### config.mk
export PLATFORM = asap7
export DESIGN_NAME = alu_pipe_flat
export DESIGN_NICKNAME = d
export VERILOG_FILES = /design/src/rtl/alu_pipe_pkg.sv /design/src/rtl/alu_pipe_if.sv /design/src/rtl/alu_core.sv /design/src/rtl/alu_pipe.sv /design/src/flat_wrapper.sv
export SDC_FILE = /design/constraint.sdc
export NUM_CORES = 1
export LEC_CHECK = 0
export ABC_AREA = 0
export ABC_CLOCK_PERIOD_IN_PS = 1040
export BUFFER_PORTS_ARGS = -buffer_cell BUFx2_ASAP7_75t_R
export CORE_ASPECT_RATIO = 0.8
export CORE_MARGIN = 1
export CORE_UTILIZATION = 62
export CORNER = TC
export CTS_CLUSTER_DIAMETER = 30
export CTS_CLUSTER_SIZE = 28
export DETAILED_ROUTE_END_ITERATION = 7
export GPL_TIMING_DRIVEN = 0
export PLACE_DENSITY_LB_ADDON = 0.15
export SLEW_MARGIN = 20
export SYNTH_ARGS = -nofsm -noshare
export SYNTH_HDL_FRONTEND = slang
export SYNTH_SLANG_ARGS = --single-unit
export TNS_END_PERCENT = 100
### constraint.sdc
# times in ps, capacitances in fF
create_clock -name clk -period 1040 [get_ports clk]
set_input_delay 52 -clock clk [delete_from_list [all_inputs] [get_ports clk]]
set_output_delay 52 -clock clk [all_outputs]
set_load 2 [all_outputs]
### src/rtl/alu_pipe_pkg.sv
// rtl/alu_pipe_pkg.sv - shared opcode, flag index and flag struct definitions for alu_pipe
package alu_pipe_pkg;

    // ADD/SUB/AND/OR keep the legacy 2-bit encodings zero-extended.
    typedef enum logic [2:0] {
        OP_ADD = 3'b000,
        OP_SUB = 3'b001,
        OP_AND = 3'b010,
        OP_OR  = 3'b011,
        OP_XOR = 3'b100,
        OP_ADC = 3'b101,
        OP_SBC = 3'b110,
        OP_SLT = 3'b111
    } alu_op_t;

    localparam int FLAG_N = 3;
    localparam int FLAG_Z = 2;
    localparam int FLAG_C = 1;
    localparam int FLAG_V = 0;

    typedef struct packed {
        logic n;
        logic z;
        logic c;
        logic v;
    } flags_t;

endpackage

### src/rtl/alu_pipe_if.sv
// rtl/alu_pipe_if.sv - operand/result handshake bundle between operand fetch, alu_pipe and writeback
interface alu_pipe_if #(
    parameter int WIDTH = 32
);
    import alu_pipe_pkg::*;

    logic             in_valid;
    logic             in_ready;
    logic [WIDTH-1:0] a;
    logic [WIDTH-1:0] b;
    alu_op_t          op;
    logic             set_flags;
    logic             out_valid;
    logic             out_ready;
    logic [WIDTH-1:0] result;
    logic [3:0]       flags;
    logic [3:0]       flags_q;

    modport master (
        output in_valid, a, b, op, set_flags, out_ready,
        input  in_ready, out_valid, result, flags, flags_q
    );

    modport slave (
        input  in_valid, a, b, op, set_flags, out_ready,
        output in_ready, out_valid, result, flags, flags_q
    );

endinterface

### src/rtl/alu_core.sv
// rtl/alu_core.sv - combinational WIDTH-bit ALU producing result and NZCV flags
module alu_core
    import alu_pipe_pkg::*;
#(
    parameter int WIDTH = 32
) (
    input  logic [WIDTH-1:0] a,
    input  logic [WIDTH-1:0] b,
    input  alu_op_t          op,
    input  logic             cin,
    input  flags_t           flags_in,
    output logic [WIDTH-1:0] res,
    output flags_t           flags_out
);

    localparam int MSB = WIDTH - 1;

    logic [WIDTH:0]   ext;
    logic [WIDTH-1:0] arith_res;
    logic             sub_op;
    logic             logic_op;
    logic             ci;
    logic             slt;
    logic [3:0]       fv;
    logic             unused_nz;

    assign unused_nz = flags_in.n ^ flags_in.z;

    always_comb begin
        ci        = (op == OP_ADC || op == OP_SBC) ? cin : 1'b0;
        sub_op    = (op == OP_SUB || op == OP_SBC || op == OP_SLT);
        logic_op  = (op == OP_AND || op == OP_OR || op == OP_XOR);
        // Zero-extended operands: bit WIDTH is carry for add and borrow for subtract.
        if (sub_op)
            ext = {1'b0, a} - {1'b0, b} - {{WIDTH{1'b0}}, ci};
        else
            ext = {1'b0, a} + {1'b0, b} + {{WIDTH{1'b0}}, ci};
        arith_res = ext[MSB:0];
        slt       = $signed(a) < $signed(b);

        case (op)
            OP_AND:  res = a & b;
            OP_OR:   res = a | b;
            OP_XOR:  res = a ^ b;
            OP_SLT:  res = {{(WIDTH-1){1'b0}}, slt};
            default: res = arith_res;
        endcase

        fv = '0;
        if (logic_op) begin
            fv[FLAG_N] = res[MSB];
            fv[FLAG_Z] = (res == '0);
            fv[FLAG_C] = flags_in.c;
            fv[FLAG_V] = flags_in.v;
        end else begin
            // SLT reports the flags of the underlying subtraction, not of its 0/1 result.
            fv[FLAG_N] = arith_res[MSB];
            fv[FLAG_Z] = (arith_res == '0);
            fv[FLAG_C] = ext[WIDTH];
            if (sub_op)
                fv[FLAG_V] = (a[MSB] != b[MSB]) && (arith_res[MSB] != a[MSB]);
            else
                fv[FLAG_V] = (a[MSB] == b[MSB]) && (arith_res[MSB] != a[MSB]);
        end
        flags_out = fv;
    end

endmodule

### src/rtl/alu_pipe.sv
// rtl/alu_pipe.sv - pipelined ALU: one-deep valid/ready result stage plus architectural NZCV register
module alu_pipe
    import alu_pipe_pkg::*;
#(
    parameter int WIDTH = 32
) (
    input  logic       clk,
    input  logic       rst,
    alu_pipe_if.slave  bus
);

    logic [WIDTH-1:0] core_res;
    flags_t           core_flags;
    logic [WIDTH-1:0] result_r;
    flags_t           flags_r;
    flags_t           flags_q_r;
    logic             out_valid_r;
    logic             acc;

    // Ready whenever the output slot is empty or draining this cycle.
    assign bus.in_ready = !out_valid_r | bus.out_ready;
    assign acc          = bus.in_valid & bus.in_ready;

    alu_core #(
        .WIDTH (WIDTH)
    ) u_core (
        .a         (bus.a),
        .b         (bus.b),
        .op        (bus.op),
        .cin       (flags_q_r.c),
        .flags_in  (flags_q_r),
        .res       (core_res),
        .flags_out (core_flags)
    );

    always_ff @(posedge clk) begin
        if (rst) begin
            out_valid_r <= 1'b0;
            result_r    <= '0;
            flags_r     <= '0;
            flags_q_r   <= '0;
        end else if (acc) begin
            out_valid_r <= 1'b1;
            result_r    <= core_res;
            flags_r     <= core_flags;
            if (bus.set_flags)
                flags_q_r <= core_flags;
        end else if (bus.out_ready) begin
            out_valid_r <= 1'b0;
        end
    end

    assign bus.out_valid = out_valid_r;
    assign bus.result    = result_r;
    assign bus.flags     = flags_r;
    assign bus.flags_q   = flags_q_r;

endmodule

### src/flat_wrapper.sv
// flat-port wrapper written by rule: the top's interface ports become plain ports
module alu_pipe_flat import alu_pipe_pkg::*;
#(
    parameter int WIDTH = 32
)
  (clk, rst, bus_in_valid, bus_a, bus_b, bus_op, bus_set_flags, bus_out_ready, bus_in_ready, bus_out_valid, bus_result, bus_flags, bus_flags_q);
  alu_pipe_if #(.WIDTH(WIDTH)) bus_i ();
  input  logic clk;
  input  logic rst;
  input wire logic [$bits(bus_i.in_valid)-1:0] bus_in_valid;
  input wire logic [$bits(bus_i.a)-1:0] bus_a;
  input wire logic [$bits(bus_i.b)-1:0] bus_b;
  input wire logic [$bits(bus_i.op)-1:0] bus_op;
  input wire logic [$bits(bus_i.set_flags)-1:0] bus_set_flags;
  input wire logic [$bits(bus_i.out_ready)-1:0] bus_out_ready;
  output wire logic [$bits(bus_i.in_ready)-1:0] bus_in_ready;
  output wire logic [$bits(bus_i.out_valid)-1:0] bus_out_valid;
  output wire logic [$bits(bus_i.result)-1:0] bus_result;
  output wire logic [$bits(bus_i.flags)-1:0] bus_flags;
  output wire logic [$bits(bus_i.flags_q)-1:0] bus_flags_q;
  assign bus_i.in_valid = bus_in_valid;
  assign bus_i.a = bus_a;
  assign bus_i.b = bus_b;
  assign bus_i.op = bus_op;
  assign bus_i.set_flags = bus_set_flags;
  assign bus_i.out_ready = bus_out_ready;
  assign bus_in_ready = bus_i.in_ready;
  assign bus_out_valid = bus_i.out_valid;
  assign bus_result = bus_i.result;
  assign bus_flags = bus_i.flags;
  assign bus_flags_q = bus_i.flags_q;
  alu_pipe #(.WIDTH(WIDTH)) u_core (.clk(clk), .rst(rst), .bus(bus_i));
endmodule
* Word level (Yosys, flattened, before mapping)
Cells that the tools add are included.
W data, S select, Z words.
** Storage, ports and cells
- Output and inout bits :: 42
- Register bits :: 41
** Operators by class
- $lt $le $gt $ge :: 1
- Equality and inequality tests :: 10
- Muxes and demuxes :: 7
- Bitwise gates (word level) :: 5
- Add/subtract/negate cells :: 4
- Reduce and logical (&&, ||, !) cells :: 12
** Operator list (number)
- $pmux W32 S4 :: 1
- $logic_not A32 Y1 :: 2
- $add A32 B32 Y33 :: 1
- $add A33 B1 Y33 :: 1
- $mux W33 :: 1
- $sub A32 B32 Y33 :: 1
- $sub A33 B1 Y33 :: 1
- $and A32 B32 Y32 :: 1
- $lt A32 B32 Y1 :: 1
- $or A32 B32 Y32 :: 1
- $xor A32 B32 Y32 :: 1
- $eq A3 B3 Y1 const B :: 4
- $eq A3 B2 Y1 const B :: 2
- $logic_or A1 B1 Y1 :: 5
- $mux W1 :: 4
- $mux W4 :: 1
- $eq A3 B1 Y1 const B :: 1
- $logic_and A1 B1 Y1 :: 2
- $ne A1 B1 Y1 :: 2
- $reduce_and A2 Y1 :: 1
- $reduce_bool A2 Y1 :: 1
- $and A1 B1 Y1 :: 1
- $eq A1 B1 Y1 :: 1
- $logic_not A1 Y1 :: 1
- $or A1 B1 Y1 :: 1

* Longest topological paths before layout
Gate-level depths: netlist (run 1).
- Depth after elaboration :: 9
- Gate-level depth with buffers :: 22
- Depth with buffers taken out :: 18

* Hierarchy
Synthesis (run 1) repeated with hierarchy kept, for this count alone.
** Second synthesis, totals
- Cell total of the unflattened synthesis :: 1467
- Area, all modules :: 159.986 sq um
** Modules (own cells, without submodules)
- alu_core :: times used 1, cells an instance 1280, area an instance 136.061 sq um
- alu_pipe :: times used 1, cells an instance 187, area an instance 23.926 sq um

* Least setup slack after synthesis (run 1)
Ideal clock, no wire load.
- Path kind :: input port to flip-flop
- Start :: input bus_op[0]
- End :: register u_core.flags_q_r (netlist bit u_core.bus.flags_q[2])
- Library setup time :: 20.0 ps
- Cell stages on the path :: 22
- Setup slack :: 259.0 ps
- Data arrival time :: 761.0 ps
- Path through :: BUFx2 BUFx2 BUFx2 BUFx2 XNOR2x2 OR3x1 FAx1 INVx1 FAx1 MAJx2 MAJx2 AO221x1 AOI21x1 NOR3x1 AO211x2 OA21x2 XNOR2x2 OR5x1 AOI211x1 AND5x1 AND5x1 OA31x2
** Between the ends
- Cells in the longest elaborated chain, start to end :: 8
** Ends and longest elaborated chain
- from (decl) :: line flat_wrapper.sv:13 : input wire logic [$bits(bus_i.op)-1:0] bus_op;
- $eq A3 B3 Y1 (on tied branches) :: line alu_core.sv:30, alu_core.sv:31
- $logic_or A1 B1 Y1 :: line alu_core.sv:30 : ci = (op == OP_ADC || op == OP_SBC) ? cin : 1'b0;
- $mux W1 :: line alu_core.sv:30
- $add A33 B1 Y33 / $sub A33 B1 Y33 (equally long branches) :: line alu_core.sv:37, alu_core.sv:35
- $mux W33 :: line alu_core.sv:34 : if (sub_op)
- $pmux W32 S4 :: line alu_core.sv:41 : case (op)
- $logic_not A32 Y1 :: line alu_core.sv:52 : fv[FLAG_Z] = (res == '0);
- $mux W4 * :: line alu_core.sv:50 : if (logic_op) begin
- to (signal assigned) :: line alu_pipe.sv:47 : flags_q_r <= core_flags;
- to (decl) :: line alu_pipe.sv:16 : flags_t flags_q_r;
Mark *: on every way between the ends. The rest lies on a longest branch, timed or not.
A chain may end at the register's enable or synchronous reset.

* Final worst setup path (run 1)
Ends and elaborated chain as after synthesis.

==> metrics.md, run 1 <==
| Metric | Value |
|---|---|
| Result of the run | finished, final reports clean |
| Max Clock Skew | 3.75 ps |
| Die area | 306 um^2 |
| Fraction of final layout cells with drive strength greater than 1 | a little under half |
| Part of the power in combinational logic | approximately three quarters |
| Synth Net Count | about 1.4k |
| Fill cell count | ~1.4k |
| Total Routed Length | between 4000 and 5000 um |
| NumNets Final | about 1.5k |
| Total congestion overflow | 0 |
| Final worst-path setup slack | between 200 and 250 ps |
| Number of buffers created by CTS | 5 |
| M3 track demand over resource | roughly 28% |
| Via Count | between 10k and 15k |
| FF+latch count, synth | 41 |
| Slowest Stage Delay on Critical Path | ~59 ps |
| Drt drc | 0 |
| Global placer's final weighted congestion | approximately 0.66 |
| Slew at the pin closest to its max-slew limit | 90.6 ps |
| Psw | 0.000137 W |
| Worst flop-to-flop path endpoint | u_core.bus.flags_q[2]$_SDFFE_PP0P_ |
| M4 usage | about 4.3% |
| Req. time, crit path | ~1100 ps |
| Top cell by count, worst path | BUFx2 |
| Shortest period the worst path allows | 822 ps |
| FF-to-FF Start | u_core.bus.flags_q[1]$_SDFFE_PP0P_ |
| Slew Viols, Final | 0 |
| Most common flop cell mapped by yosys | DFFHQNx1 |
| End point of the most critical hold path | u_core.bus.flags_q[1]$_SDFFE_PP0P_ |
| Hold-fix buffers, CTS | 0 |
| Internal cell power | 0.000179 W |
| Vias in the first global route | around 12k |
| Global-route layer with the greatest usage | M2 |
| Floorplan core area | 238 um^2 |
| Effective utilization at floorplan | 62.5% |
| Routed WL per cell | around 2.7 um |
| Area Growth Syn to Fin | 6.27% |
| Syn Std Cell Area | between 100 and 150 um^2 |
| TritonCTS clock tree | done |
| Clock slew at the register clock pins of the worst setup and hold paths | 24 ps |
| Largest net degree at the start of global routing | 13 |
| Hold path start | bus_set_flags |
| Post-Route Utilization | 66.4% |
| IO buf count | 74 |
| Power share of the clock group | under 10% |
| First-pass iteration count of the detailed router | 6 |
| Crit end category | flop |
| Flop pwr share | between 15 and 20% |
| Routed via count divided by cell count | approximately 9 |
| Post-placement worst setup slack | approximately 170 ps |
| Fmax | 1.22 GHz |
| Depth of the worst hold-timing path | 3 |
| Class of the tightest hold or removal check | input pin to flop |
| Count of max-cap constraint violations | 0 |
| Area after detailed placement | approximately 160 um^2 |
| Worst-path maximum fanout | 10 |
| Half-perimeter wire length after placement | 3350 um |
| Setup Viol. Count Final | 0 |
| H-tree levels | 2 |
| Cells after synthesis | between 1k and 1.5k |
| Clk root buf | BUFx4 |
| RSZ-0062 raised after global routing | false |
| Share of flip-flops with an asynchronous set or reset after synthesis | 0% |
| Number of buffers inserted by post-CTS setup repair | 0 |
| Clock Latency Late Sink | between 50 and 60 ps |
| Start-to-end type of the worst setup path | input pin to flop |
| Fraction of the yosys area taken by sequential cells | between 8 and 9% |
| Startpoint kind of the worst setup timing path | input pin |
| Post-Synthesis Mean Instance Area | between 0.1 and 0.15 um^2 |
| M2 layer usage reported by global route | a little over two fifths |
| Footprint of the multi-input gates | between 100 and 150 um^2 |
| PnR Total Power | ~0.00032 W |
| Die Ht | about 16 um |
| Iter 0 DRT Violations | around 460 |
| Total of warnings raised by yosys | 1 |
| Minimum setup slack among reg-to-reg paths | between 300 and 400 ps |
| Post-route ant nets | 0 |
| All-layer global routing usage | between 15 and 20% |
| Ordered cell list for the critical path | BUFx2 -> BUFx2 -> BUFx2 -> BUFx2 -> XNOR2x2 -> OR3x1 -> FAx1 -> INVx1 -> FAx1 -> MAJx2 -> MAJx2 -> AO221x1 -> AO221x1 -> AOI21x1 -> OA21x2 -> XNOR2x2 -> AND2x2 -> OR5x1 -> AOI211x1 -> AND5x1 -> AND5x1 -> OA31x2 |
| Ports | roughly 110 |
| Critical path arrival | 866 ps |
| Worst slew margin relative to its limit | a little under three quarters |
| Sw Ratio | between 40 and 50% |
| Worst reg-to-reg path cell count | 17 |
| Worst vdd ir | about 0.67 mV |
| Standard-cell rows | 51 |
| Diodes inserted | 0 |
| Library cells used by synthesis | between 40 and 50 |
| Final total negative setup slack | 0 ps |
| Storage element area | between 10 and 15 um^2 |
| Leakage power of the design | roughly 120 nW |
| Max Root-Sink Buffers | 2 |
| Area of all placed cells without fillers | 158 um^2 |
| Fin. Hold Viols | 0 |
| Final cycle utilization of the critical path | roughly four fifths |
| Count of cells resized by post-cts repair | 0 |
| P per Cell Area | about 2000 mW/mm^2 |
| Die width | 19.3 um |
| CTS sink count | between 40 and 50 |
| Global-route wire length before repair | 6060 um |
| Slowest CP cell | BUFx2 |
critical path, delay by kind of cell:
family	cells	cell delay (ps)
AO/OA/AOI/OAI	6	183
XOR/XNOR	2	76
adder cells (fa/ha/maj)	4	129
buffers and inverters	5	213
AND/OR/NAND/NOR	5	204
cells in the mapped netlist (all sizes together) (4+ instances only):
cell	number	area, um^2
AO32	23	2.68
MAJ	81	10.6
OAI21	15	1.75
AO22	22	2.89
OR4	5	0.510
AOI22	12	1.75
OA211	52	6.07
AO21	133	11.6
OR3	52	4.55
OAI22	5	0.729
AOI21	31	3.62
AND2	106	9.27
BUF	109	8.28
AND5	30	3.67
INV	139	6.08
AO211	6	1.40
AOI211	27	4.72
DFFHQN	41	12.0
XNOR2	93	14.9
AO31	8	1.87
OR5	10	1.17
AND4	37	3.78
AOI221	10	2.04
XOR2	32	5.13
NOR2	23	2.07
FA	4	0.816
NAND2	76	6.65
OA21	51	5.21
AO221	24	3.50
NOR3	7	1.25
OR2	21	1.84
AND3	39	3.41
OA31	6	1.31
worst max path at each step:
| stage | startpoint | end | slack (ps) | depth (start not counted) |
|---|---|---|---|---|
| floorplan | bus_op[0] | u_core.bus.flags_q[2]$_SDFFE_PP0P_ | 259 | 22 |
| global placement | bus_op[0] | u_core.bus.flags_q[2]$_SDFFE_PP0P_ | 165 | 22 |
| detailed placement | bus_op[0] | u_core.bus.flags_q[2]$_SDFFE_PP0P_ | 167 | 22 |
| global route | bus_op[0] | u_core.bus.flags_q[2]$_SDFFE_PP0P_ | 205 | 22 |
| finish | bus_op[0] | u_core.bus.flags_q[2]$_SDFFE_PP0P_ | 218 | 22 |
| CTS | bus_op[0] | u_core.bus.flags_q[2]$_SDFFE_PP0P_ | 231 | 22 |
cell families after synthesis:
kind of cell             synth area share (%)
AO/OA/AOI/OAI                            35.2
AND/OR/NAND/NOR                          25.9
buffers and inverters                    9.66
XOR/XNOR                                 13.5
adder cells (fa/ha/maj)                  7.70
flip-flops                               8.04
routing by layer:
layer  wire (um)  vias to the layer above
M3          1730                     1282
M1             -                     5006
M4           731                       84
M2          1530                     7344
M5            57                        0
M7             0                        -
M6             0                        0
cell type report:
cell class,instances,area share [%]
clock buffer,8,0.600
tap,102,1.88
multi-input combinational,1050,77.4
sequential,41,7.57
timing repair buffer,74,3.41
buffer,109,5.24
inverter,139,3.85
cells in the final DEF, fill, tap and decap left out, types with 51 or more instances in the layout:
| master | synthesis | layout |
|---|---|---|
| AND2x2 | 106 | 106 |
| AO21x1 | 133 | 133 |
| BUFx2 | 98 | 172 |
| INVx1 | 139 | 139 |
| MAJx2 | 81 | 81 |
| NAND2x1 | 76 | 76 |
| OA211x2 | 52 | 52 |
| OA21x2 | 51 | 51 |
| OR3x1 | 52 | 52 |
| XNOR2x2 | 93 | 93 |
through the flow:
step / hold WS, ps / instances
2_1_floorplan: 56.4 / 1339
3_3_place_gp: 58.3 / 1515
3_5_place_dp: 58.5 / 1515
4_1_cts: 34.3 / 1523
5_1_grt: 34.2 / 1523
6_report: 33.4 / 1523
state kept, by name, summed over array words and instances (netlist names):
name	count
u_core.bus.flags	4
u_core.bus.flags_q	4
u_core.bus.out_valid	1
u_core.bus.result	32
power by group through the flow:
stage / clock network [W] / registers, W / logic [W]
after floorplan: 0 / 0.0000556 / 0.000194
after global placement: 0 / 0.0000558 / 0.000226
after detailed placement: 0 / 0.0000559 / 0.000228
after CTS: 0.0000310 / 0.0000540 / 0.000228
after global routing: 0.0000326 / 0.0000542 / 0.000238
final: 0.0000312 / 0.0000540 / 0.000232
Note: power is estimated with default switching activity, not from simulation.
==> run 2, diff against run 1 <==
Settings changed: ABC_CLOCK_PERIOD_IN_PS 1040 to 690, CORE_UTILIZATION 62 to 56.
Clock period 1040 ps to 690 ps, I/O delays scaled along.
==> run 2 against run 1 <==
  * Setup slack worse by 200 ps
  * Cell count up 0.33%
  * Sequential cell count unchanged
  * Clock power up 74%
  * Largest power group unchanged
==> metrics.md, run 2 (synthesized netlist as in run 1, its figures left out) <==
| Metric | Value |
|---|---|
| Top cell by count, worst path | BUFx12f |
| All-layer global routing usage | approximately 14% |
| Sw Ratio | 42.9% |
| Family of cells with the greatest summed delay on the critical path | compound AO/OA/AOI/OAI gates |
| Effective utilization at floorplan | between 50% and 60% |
| Clk root buf | BUFx4 |
| Worst-path maximum fanout | 10 |
| Final worst-path setup slack | between 10 and 15 ps |
| Slowest CP cell | OR5x1 |
| Setup Viol. Count Final | 0 |
| Worst slew margin relative to its limit | ~71% |
| End point of the most critical hold path | u_core.bus.flags_q[1]$_SDFFE_PP0P_ |
| Startpoint kind of the worst setup timing path | input pin |
| Critical path arrival | 721 ps |
| Slew Viols, Final | 0 |
| Power share of the clock group | between 10 and 15% |
| Drt drc | 0 |
| Part of the power in combinational logic | between 70% and 80% |
| Area of all placed cells without fillers | 159 um^2 |
| Routed via count divided by cell count | ~9 |
| P per Cell Area | 3060 mW/mm^2 |
| Shortest period the worst path allows | slightly below 700 ps |
| Max FFs per register | 32 |
| CTS sink count | just over 40 |
| Fin. Hold Viols | 0 |
| Area after detailed placement | ~160 um^2 |
| Depth of the worst hold-timing path | 3 |
| Non-filler cells in the finished layout | between 1.5k and 2k |
| Total congestion overflow | 0 |
| FF-to-FF Start | u_core.bus.flags_q[1]$_SDFFE_PP0P_ |
| Hold-fix buffers, CTS | 0 |
| Leakage power of the design | ~120 nW |
| Ports | roughly 110 |
| NumNets Final | ~1.5k |
| Clock slew at the register clock pins of the worst setup and hold paths | approximately 25 ps |
| Ordered cell list for the critical path | BUFx3 -> BUFx12f -> BUFx12f -> BUFx12f -> XNOR2x2 -> OR3x1 -> FAx1 -> INVx1 -> FAx1 -> MAJx2 -> MAJx2 -> AO221x2 -> AO221x1 -> AOI21x1 -> OA21x2 -> XNOR2x2 -> AND2x2 -> OR5x1 -> AOI211x1 -> AND5x1 -> AND5x2 -> OA31x2 |
| Post-placement worst setup slack | -99.8 ps |
| Worst vdd ir | ~1.1 mV |
| TritonCTS clock tree | done |
| Critical Path Stages | 22 |
| Clock Latency Late Sink | 56 ps |
| Number of buffers created by CTS | 5 |
| Floorplan core area | 260 um^2 |
| Worst flop-to-flop path endpoint | u_core.bus.flags_q[2]$_SDFFE_PP0P_ |
| Fmax | 1.48 GHz |
| Hold path start | bus_set_flags |
| Psw | between 0.0002 and 0.00025 W |
| Slowest Stage Delay on Critical Path | ~50 ps |
| Result of the run | finished, final reports clean |
| Final total negative setup slack | 0 ps |
| Diodes inserted | 0 |
| Largest net degree at the start of global routing | 16 |
| Internal cell power | 0.000278 W |
| Most common library cell in the layout ignoring fill and taps | BUFx2 |
| Max Clock Skew | about 3.7 ps |
| Iter 0 DRT Violations | between 400 and 500 |
| IO buf count | 74 |
| Commonest cells after routing, fill and taps aside | BUFx2 (163), INVx1 (138), AO21x1 (133) |
| Standard-cell rows | 53 |
| Vias in the first global route | ~11k |
| Area Growth Syn to Fin | 7.13% |
| Worst reg-to-reg path cell count | 17 |
| Fill cell count | about 1.5k |
| Count of max-cap constraint violations | 0 |
| Global-route wire length before repair | just over 6000 um |
| Post-Route Utilization | roughly three fifths |
| Slew at the pin closest to its max-slew limit | between 90 and 100 ps |
| Req. time, crit path | between 700 and 800 ps |
| Total Routed Length | 4180 um |
| Die Ht | roughly 17 um |
| Routed WL per cell | ~2.7 um |
| Die width | between 20 and 25 um |
| Final cycle utilization of the critical path | just under 100% |
| First-pass iteration count of the detailed router | 6 |
| Instance count after placement with tap cells included | around 1.5k |
| Global placer's final weighted congestion | approximately 0.66 |
| Post-route ant nets | 0 |
| Max Root-Sink Buffers | 2 |
| Minimum setup slack among reg-to-reg paths | ~50 ps |
| Start-to-end type of the worst setup path | input pin to flop |
| RSZ-0062 raised after global routing | false |
| Class of the tightest hold or removal check | input pin to flop |
| Fraction of final layout cells with drive strength greater than 1 | 46.5% |
| Crit path buffers/inverters | 5 |
| Flop pwr share | 16.7% |
| Half-perimeter wire length after placement | around 3400 um |
| H-tree levels | 2 |
| Die area | approximately 340 um^2 |
| Via Count | between 10k and 15k |
| Crit end category | flop |
[run 2: cell count changes in the layout (fill, tap and decap cells not counted)]
| cell | delta |
|---|---|
| BUFx2 | -9 |
| BUFx3 | +6 |
| BUFx12f | +3 |
| AND5x1 | -1 |
| AND5x2 | +1 |
| AO221x1 | -1 |
| AO221x2 | +1 |
| BUFx10 | -1 |
| BUFx24 | +1 |
| INVx1 | -1 |
| INVx2 | +1 |
| INVx3 | +1 |
[run 2: timing repair]
item,in CTS,in global routing
setup endpoints to repair,2,2
gates cloned,0,0
setup buffers,0,3
gates resized for setup,3,2
pin swaps,0,5
[run 2: worst max-delay path by stage]
stage              start                            endpoint
3_3_place_gp   bus_op[1]    u_core.bus.flags[2]$_SDFFE_PP0P_
3_5_place_dp   bus_op[1]  u_core.bus.flags_q[2]$_SDFFE_PP0P_
4_1_cts        bus_op[2]  u_core.bus.flags_q[2]$_SDFFE_PP0P_
2_1_floorplan  bus_op[0]  u_core.bus.flags_q[2]$_SDFFE_PP0P_
6_report       bus_op[0]  u_core.bus.flags_q[2]$_SDFFE_PP0P_
5_1_grt        bus_op[0]  u_core.bus.flags_q[2]$_SDFFE_PP0P_
[run 2: metal layers]
metal / vias up / GRT usage [%] / part of all wire (%) / routed length [um]
M7: - / 0 / 0 / 0
M6: 0 / 0 / 0 / 0
M5: 0 / 1.78 / 1.6 / 67
M4: 71 / 3.68 / 16 / 684
M3: 1190 / 25.2 / 43 / 1790
M2: 7385 / 39.3 / 39 / 1640
M1: 5007 / - / - / -
[run 2: final cells by class]
cell class	count	area, um^2	area share, %
well taps	106	3.09	1.94
plain buffers	107	8.78	5.51
repair buffers	77	5.67	3.56
inverters	139	6.09	3.83
clock inverters	1	0.0729	0.0458
multi-input cells	1050	123	76.9
clock buffers	7	1.06	0.668
flip-flops and latches	41	12.0	7.51
[run 2: worst reg2reg max path, delay by kind of cell (launching register included)]
| family | cells | stage delay, ps |
|---|---|---|
| flops | 1 | 66 |
| simple gates | 5 | 192 |
| compound gates | 6 | 189 |
| buf+inv | 1 | 20 |
| fa+ha+maj | 4 | 120 |
| xor+xnor | 1 | 40 |
[run 2: metrics by stage]
stage | hold WS (ps) | power (W)
floorplan | 56.3 | 0.000378
global placement | 58.6 | 0.000428
global route | 17.5 | 0.000501
detailed placement | 59.0 | 0.000430
CTS | 17.3 | 0.000482
finish | 17.8 | 0.000488
[run 2: power by group through the flow]
stage | registers [W] | clock network, W | logic [W]
after floorplan | 0.0000838 | 0 | 0.000294
after global placement | 0.0000841 | 0 | 0.000344
after detailed placement | 0.0000842 | 0 | 0.000345
after CTS | 0.0000814 | 0.0000543 | 0.000346
after global routing | 0.0000817 | 0.0000562 | 0.000363
final | 0.0000813 | 0.0000544 | 0.000352
==> run 3, diff against run 2 <==
Settings changed: SETUP_SLACK_MARGIN from default to 40.0, TNS_END_PERCENT 100 to default.
==> run 3 against run 2 <==
  * Fmax up 5.9%
  * Total power up 3.0%
  * Worst hold slack worse by 1.0 ps
  * Count of clock-buffer cells in the layout is 1 higher
  * First-iteration DRC count fell by 20%
  * Design area increased by 1.7%
  * Utilization up 1.0 points
==> metrics.md, run 3 (synthesized netlist as in run 1, its figures left out) <==
| Metric | Value |
|---|---|
| Fmax | 1.57 GHz |
| Startpoint kind of the worst setup timing path | input pin |
| NumNets Final | approximately 1.5k |
| Crit end category | flop |
| Sw Ratio | 42.0% |
| Die area | around 340 um^2 |
| Largest net degree at the start of global routing | 14 |
| Hold path start | bus_set_flags |
| Count of max-cap constraint violations | 0 |
| Critical path arrival | 684 ps |
| Worst slew margin relative to its limit | 68.9% |
| CTS sink count | 41 |
| Start point of the critical path | bus_op[2] |
| Part of the power in combinational logic | 71.2% |
| Fin. Hold Viols | 0 |
| Setup Viol. Count Final | 0 |
| Die Ht | 16.6 um |
| Flop pwr share | between 10% and 20% |
| Total Routed Length | 4220 um |
| Number of buffers created by CTS | 5 |
| Die width | between 20 and 25 um |
| Req. time, crit path | approximately 740 ps |
| Internal cell power | just under 0.0003 W |
| Vias in the first global route | 11.5k |
| Leakage power of the design | between 100 and 150 nW |
| Worst vdd ir | between 1 and 1.5 mV |
| Max FFs per register | 32 |
| Routed WL per cell | 2.73 um |
| Area of all placed cells without fillers | between 150 and 200 um^2 |
| Iter 0 DRT Violations | roughly 400 |
| Most common library cell in the layout ignoring fill and taps | BUFx2 |
| Floorplan core area | around 260 um^2 |
| RSZ-0062 raised after global routing | false |
| First-pass iteration count of the detailed router | 4 |
| Global-route wire length before repair | between 6000 and 7000 um |
| P per Cell Area | between 3000 and 4000 mW/mm^2 |
| Area after detailed placement | approximately 160 um^2 |
| Routed via count divided by cell count | between 8 and 9 |
| Psw | ~0.00021 W |
| Post-placement worst setup slack | -76.4 ps |
| Post-route ant nets | 0 |
| Shortest period the worst path allows | ~640 ps |
| Clock Latency Late Sink | around 57 ps |
| Slew at the pin closest to its max-slew limit | ~99 ps |
| Commonest cells after routing, fill and taps aside | BUFx2 (162), INVx1 (138), AO21x1 (132) |
| Power share of the clock group | about an eighth |
| Max Clock Skew | ~3.1 ps |
| Drt drc | 0 |
| Max Root-Sink Buffers | 2 |
| Clk root buf | BUFx4 |
| Worst-path maximum fanout | 10 |
| FF-to-FF Start | u_core.bus.flags_q[1]$_SDFFE_PP0P_ |
| Slew Viols, Final | 0 |
| Total congestion overflow | 0 |
| Half-perimeter wire length after placement | 3460 um |
| Effective utilization at floorplan | between 50 and 60% |
| Area Growth Syn to Fin | 8.92% |
| IO buf count | 74 |
| Standard-cell rows | 53 |
| Hold-fix buffers, CTS | 0 |
| Class of the tightest hold or removal check | input pin to flop |
| H-tree levels | 2 |
| Fraction of final layout cells with drive strength greater than 1 | between 40% and 50% |
| All-layer global routing usage | between 10% and 20% |
| Final worst-path setup slack | slightly above 50 ps |
| Clock slew at the register clock pins of the worst setup and hold paths | 25 ps |
| Result of the run | finished, final reports clean |
| Diodes inserted | 0 |
| Via Count | about 14k |
| Final cycle utilization of the critical path | between 90% and 100% |
| Global placer's final weighted congestion | about 0.66 |
| TritonCTS clock tree | done |
| Start-to-end type of the worst setup path | input pin to flop |
| Worst Hold Margin | between 15 and 20 ps |
| Ports | ~110 |
-- run 3: cell types whose count changed in the layout (fill, tap and decap cells not counted) --
cell and delta:
AO21x2 +1, AND5x1 -1, INVx2 -1, BUFx12f +3, BUFx4f -1, OR3x1 -1
BUFx10 +2, BUFx3 +14, AO21x1 -1, BUFx2 -1, AND5x2 +1, BUFx6f +2
OR3x2 +1
-- run 3: worst paths after layout --
path / slack, ps / end / cells after the start
worst max-delay path: 51 / u_core.bus.flags_q[2]$_SDFFE_PP0P_ / 21
worst min-delay path: 17 / u_core.bus.flags_q[1]$_SDFFE_PP0P_ / 3
worst min register to register: 59 / u_core.bus.result[28]$_SDFFE_PP0P_ / 1
worst max register to register: 63 / u_core.bus.flags_q[2]$_SDFFE_PP0P_ / 17
-- run 3: final cells by class --
class / instances / area, um^2
Tap cell: 106 / 3.09
Sequential cell: 41 / 12.0
Buffer: 109 / 9.55
Inverter: 139 / 6.11
Clock buffer: 8 / 1.36
Fill cell: 1531 / 97.7
Multi-Input combinational cell: 1050 / 123
Timing Repair Buffer: 93 / 7.13
-- run 3: through the flow --
stage          TNS [ps]  cells  total power, W  utilization (%)
6_report              0   1546        0.000502             62.4
5_1_grt               0   1546        0.000515             62.4
4_1_cts               0   1534        0.000494             61.9
3_5_place_dp       -164   1519        0.000431             60.9
3_3_place_gp       -154   1519        0.000429             60.9
2_1_floorplan         0   1339        0.000378                -
-- run 3: power groups by stage --
stage	registers [W]	clock network [W]	logic [W]
floorplan	0.0000838	0	0.000295
global placement	0.0000841	0	0.000345
detailed placement	0.0000842	0	0.000347
CTS	0.0000814	0.0000632	0.000350
global route	0.0000817	0.0000649	0.000369
finish	0.0000813	0.0000635	0.000358
-- run 3: what timing repair did --
| action | 4_1_cts | 5_1_grt |
|---|---|---|
| pin swaps | 12 | 22 |
| setup buffers | 7 | 12 |
| endpoints found under the setup margin | 2 | 2 |
| resized for setup | 11 | 5 |
-- run 3: critical path: stages --
cell and delay, ps:
BUFx2 28, INVx3 12, BUFx3 27, BUFx4f 28, OR3x2 27, FAx1 24, INVx1 22, FAx1 27
MAJx2 36, MAJx2 31, AO221x2 46, AO221x1 38, AOI21x1 25, OA21x2 32, XNOR2x2 38, AND2x2 21
OR5x1 48, AOI211x1 15, AND5x1 44, AND5x2 39, OA31x2 28
-- run 3: per-layer routing --
metal / global-route usage [%] / wire length (um) / part of all wire, % / vias up
M7: 0 / 0 / 0 / -
M6: 0 / 0 / 0 / 0
M5: 1.69 / 65 / 1.5 / 0
M4: 3.65 / 708 / 17 / 68
M3: 25.5 / 1810 / 43 / 1201
M2: 39.5 / 1640 / 39 / 7405
M1: - / - / - / 5043
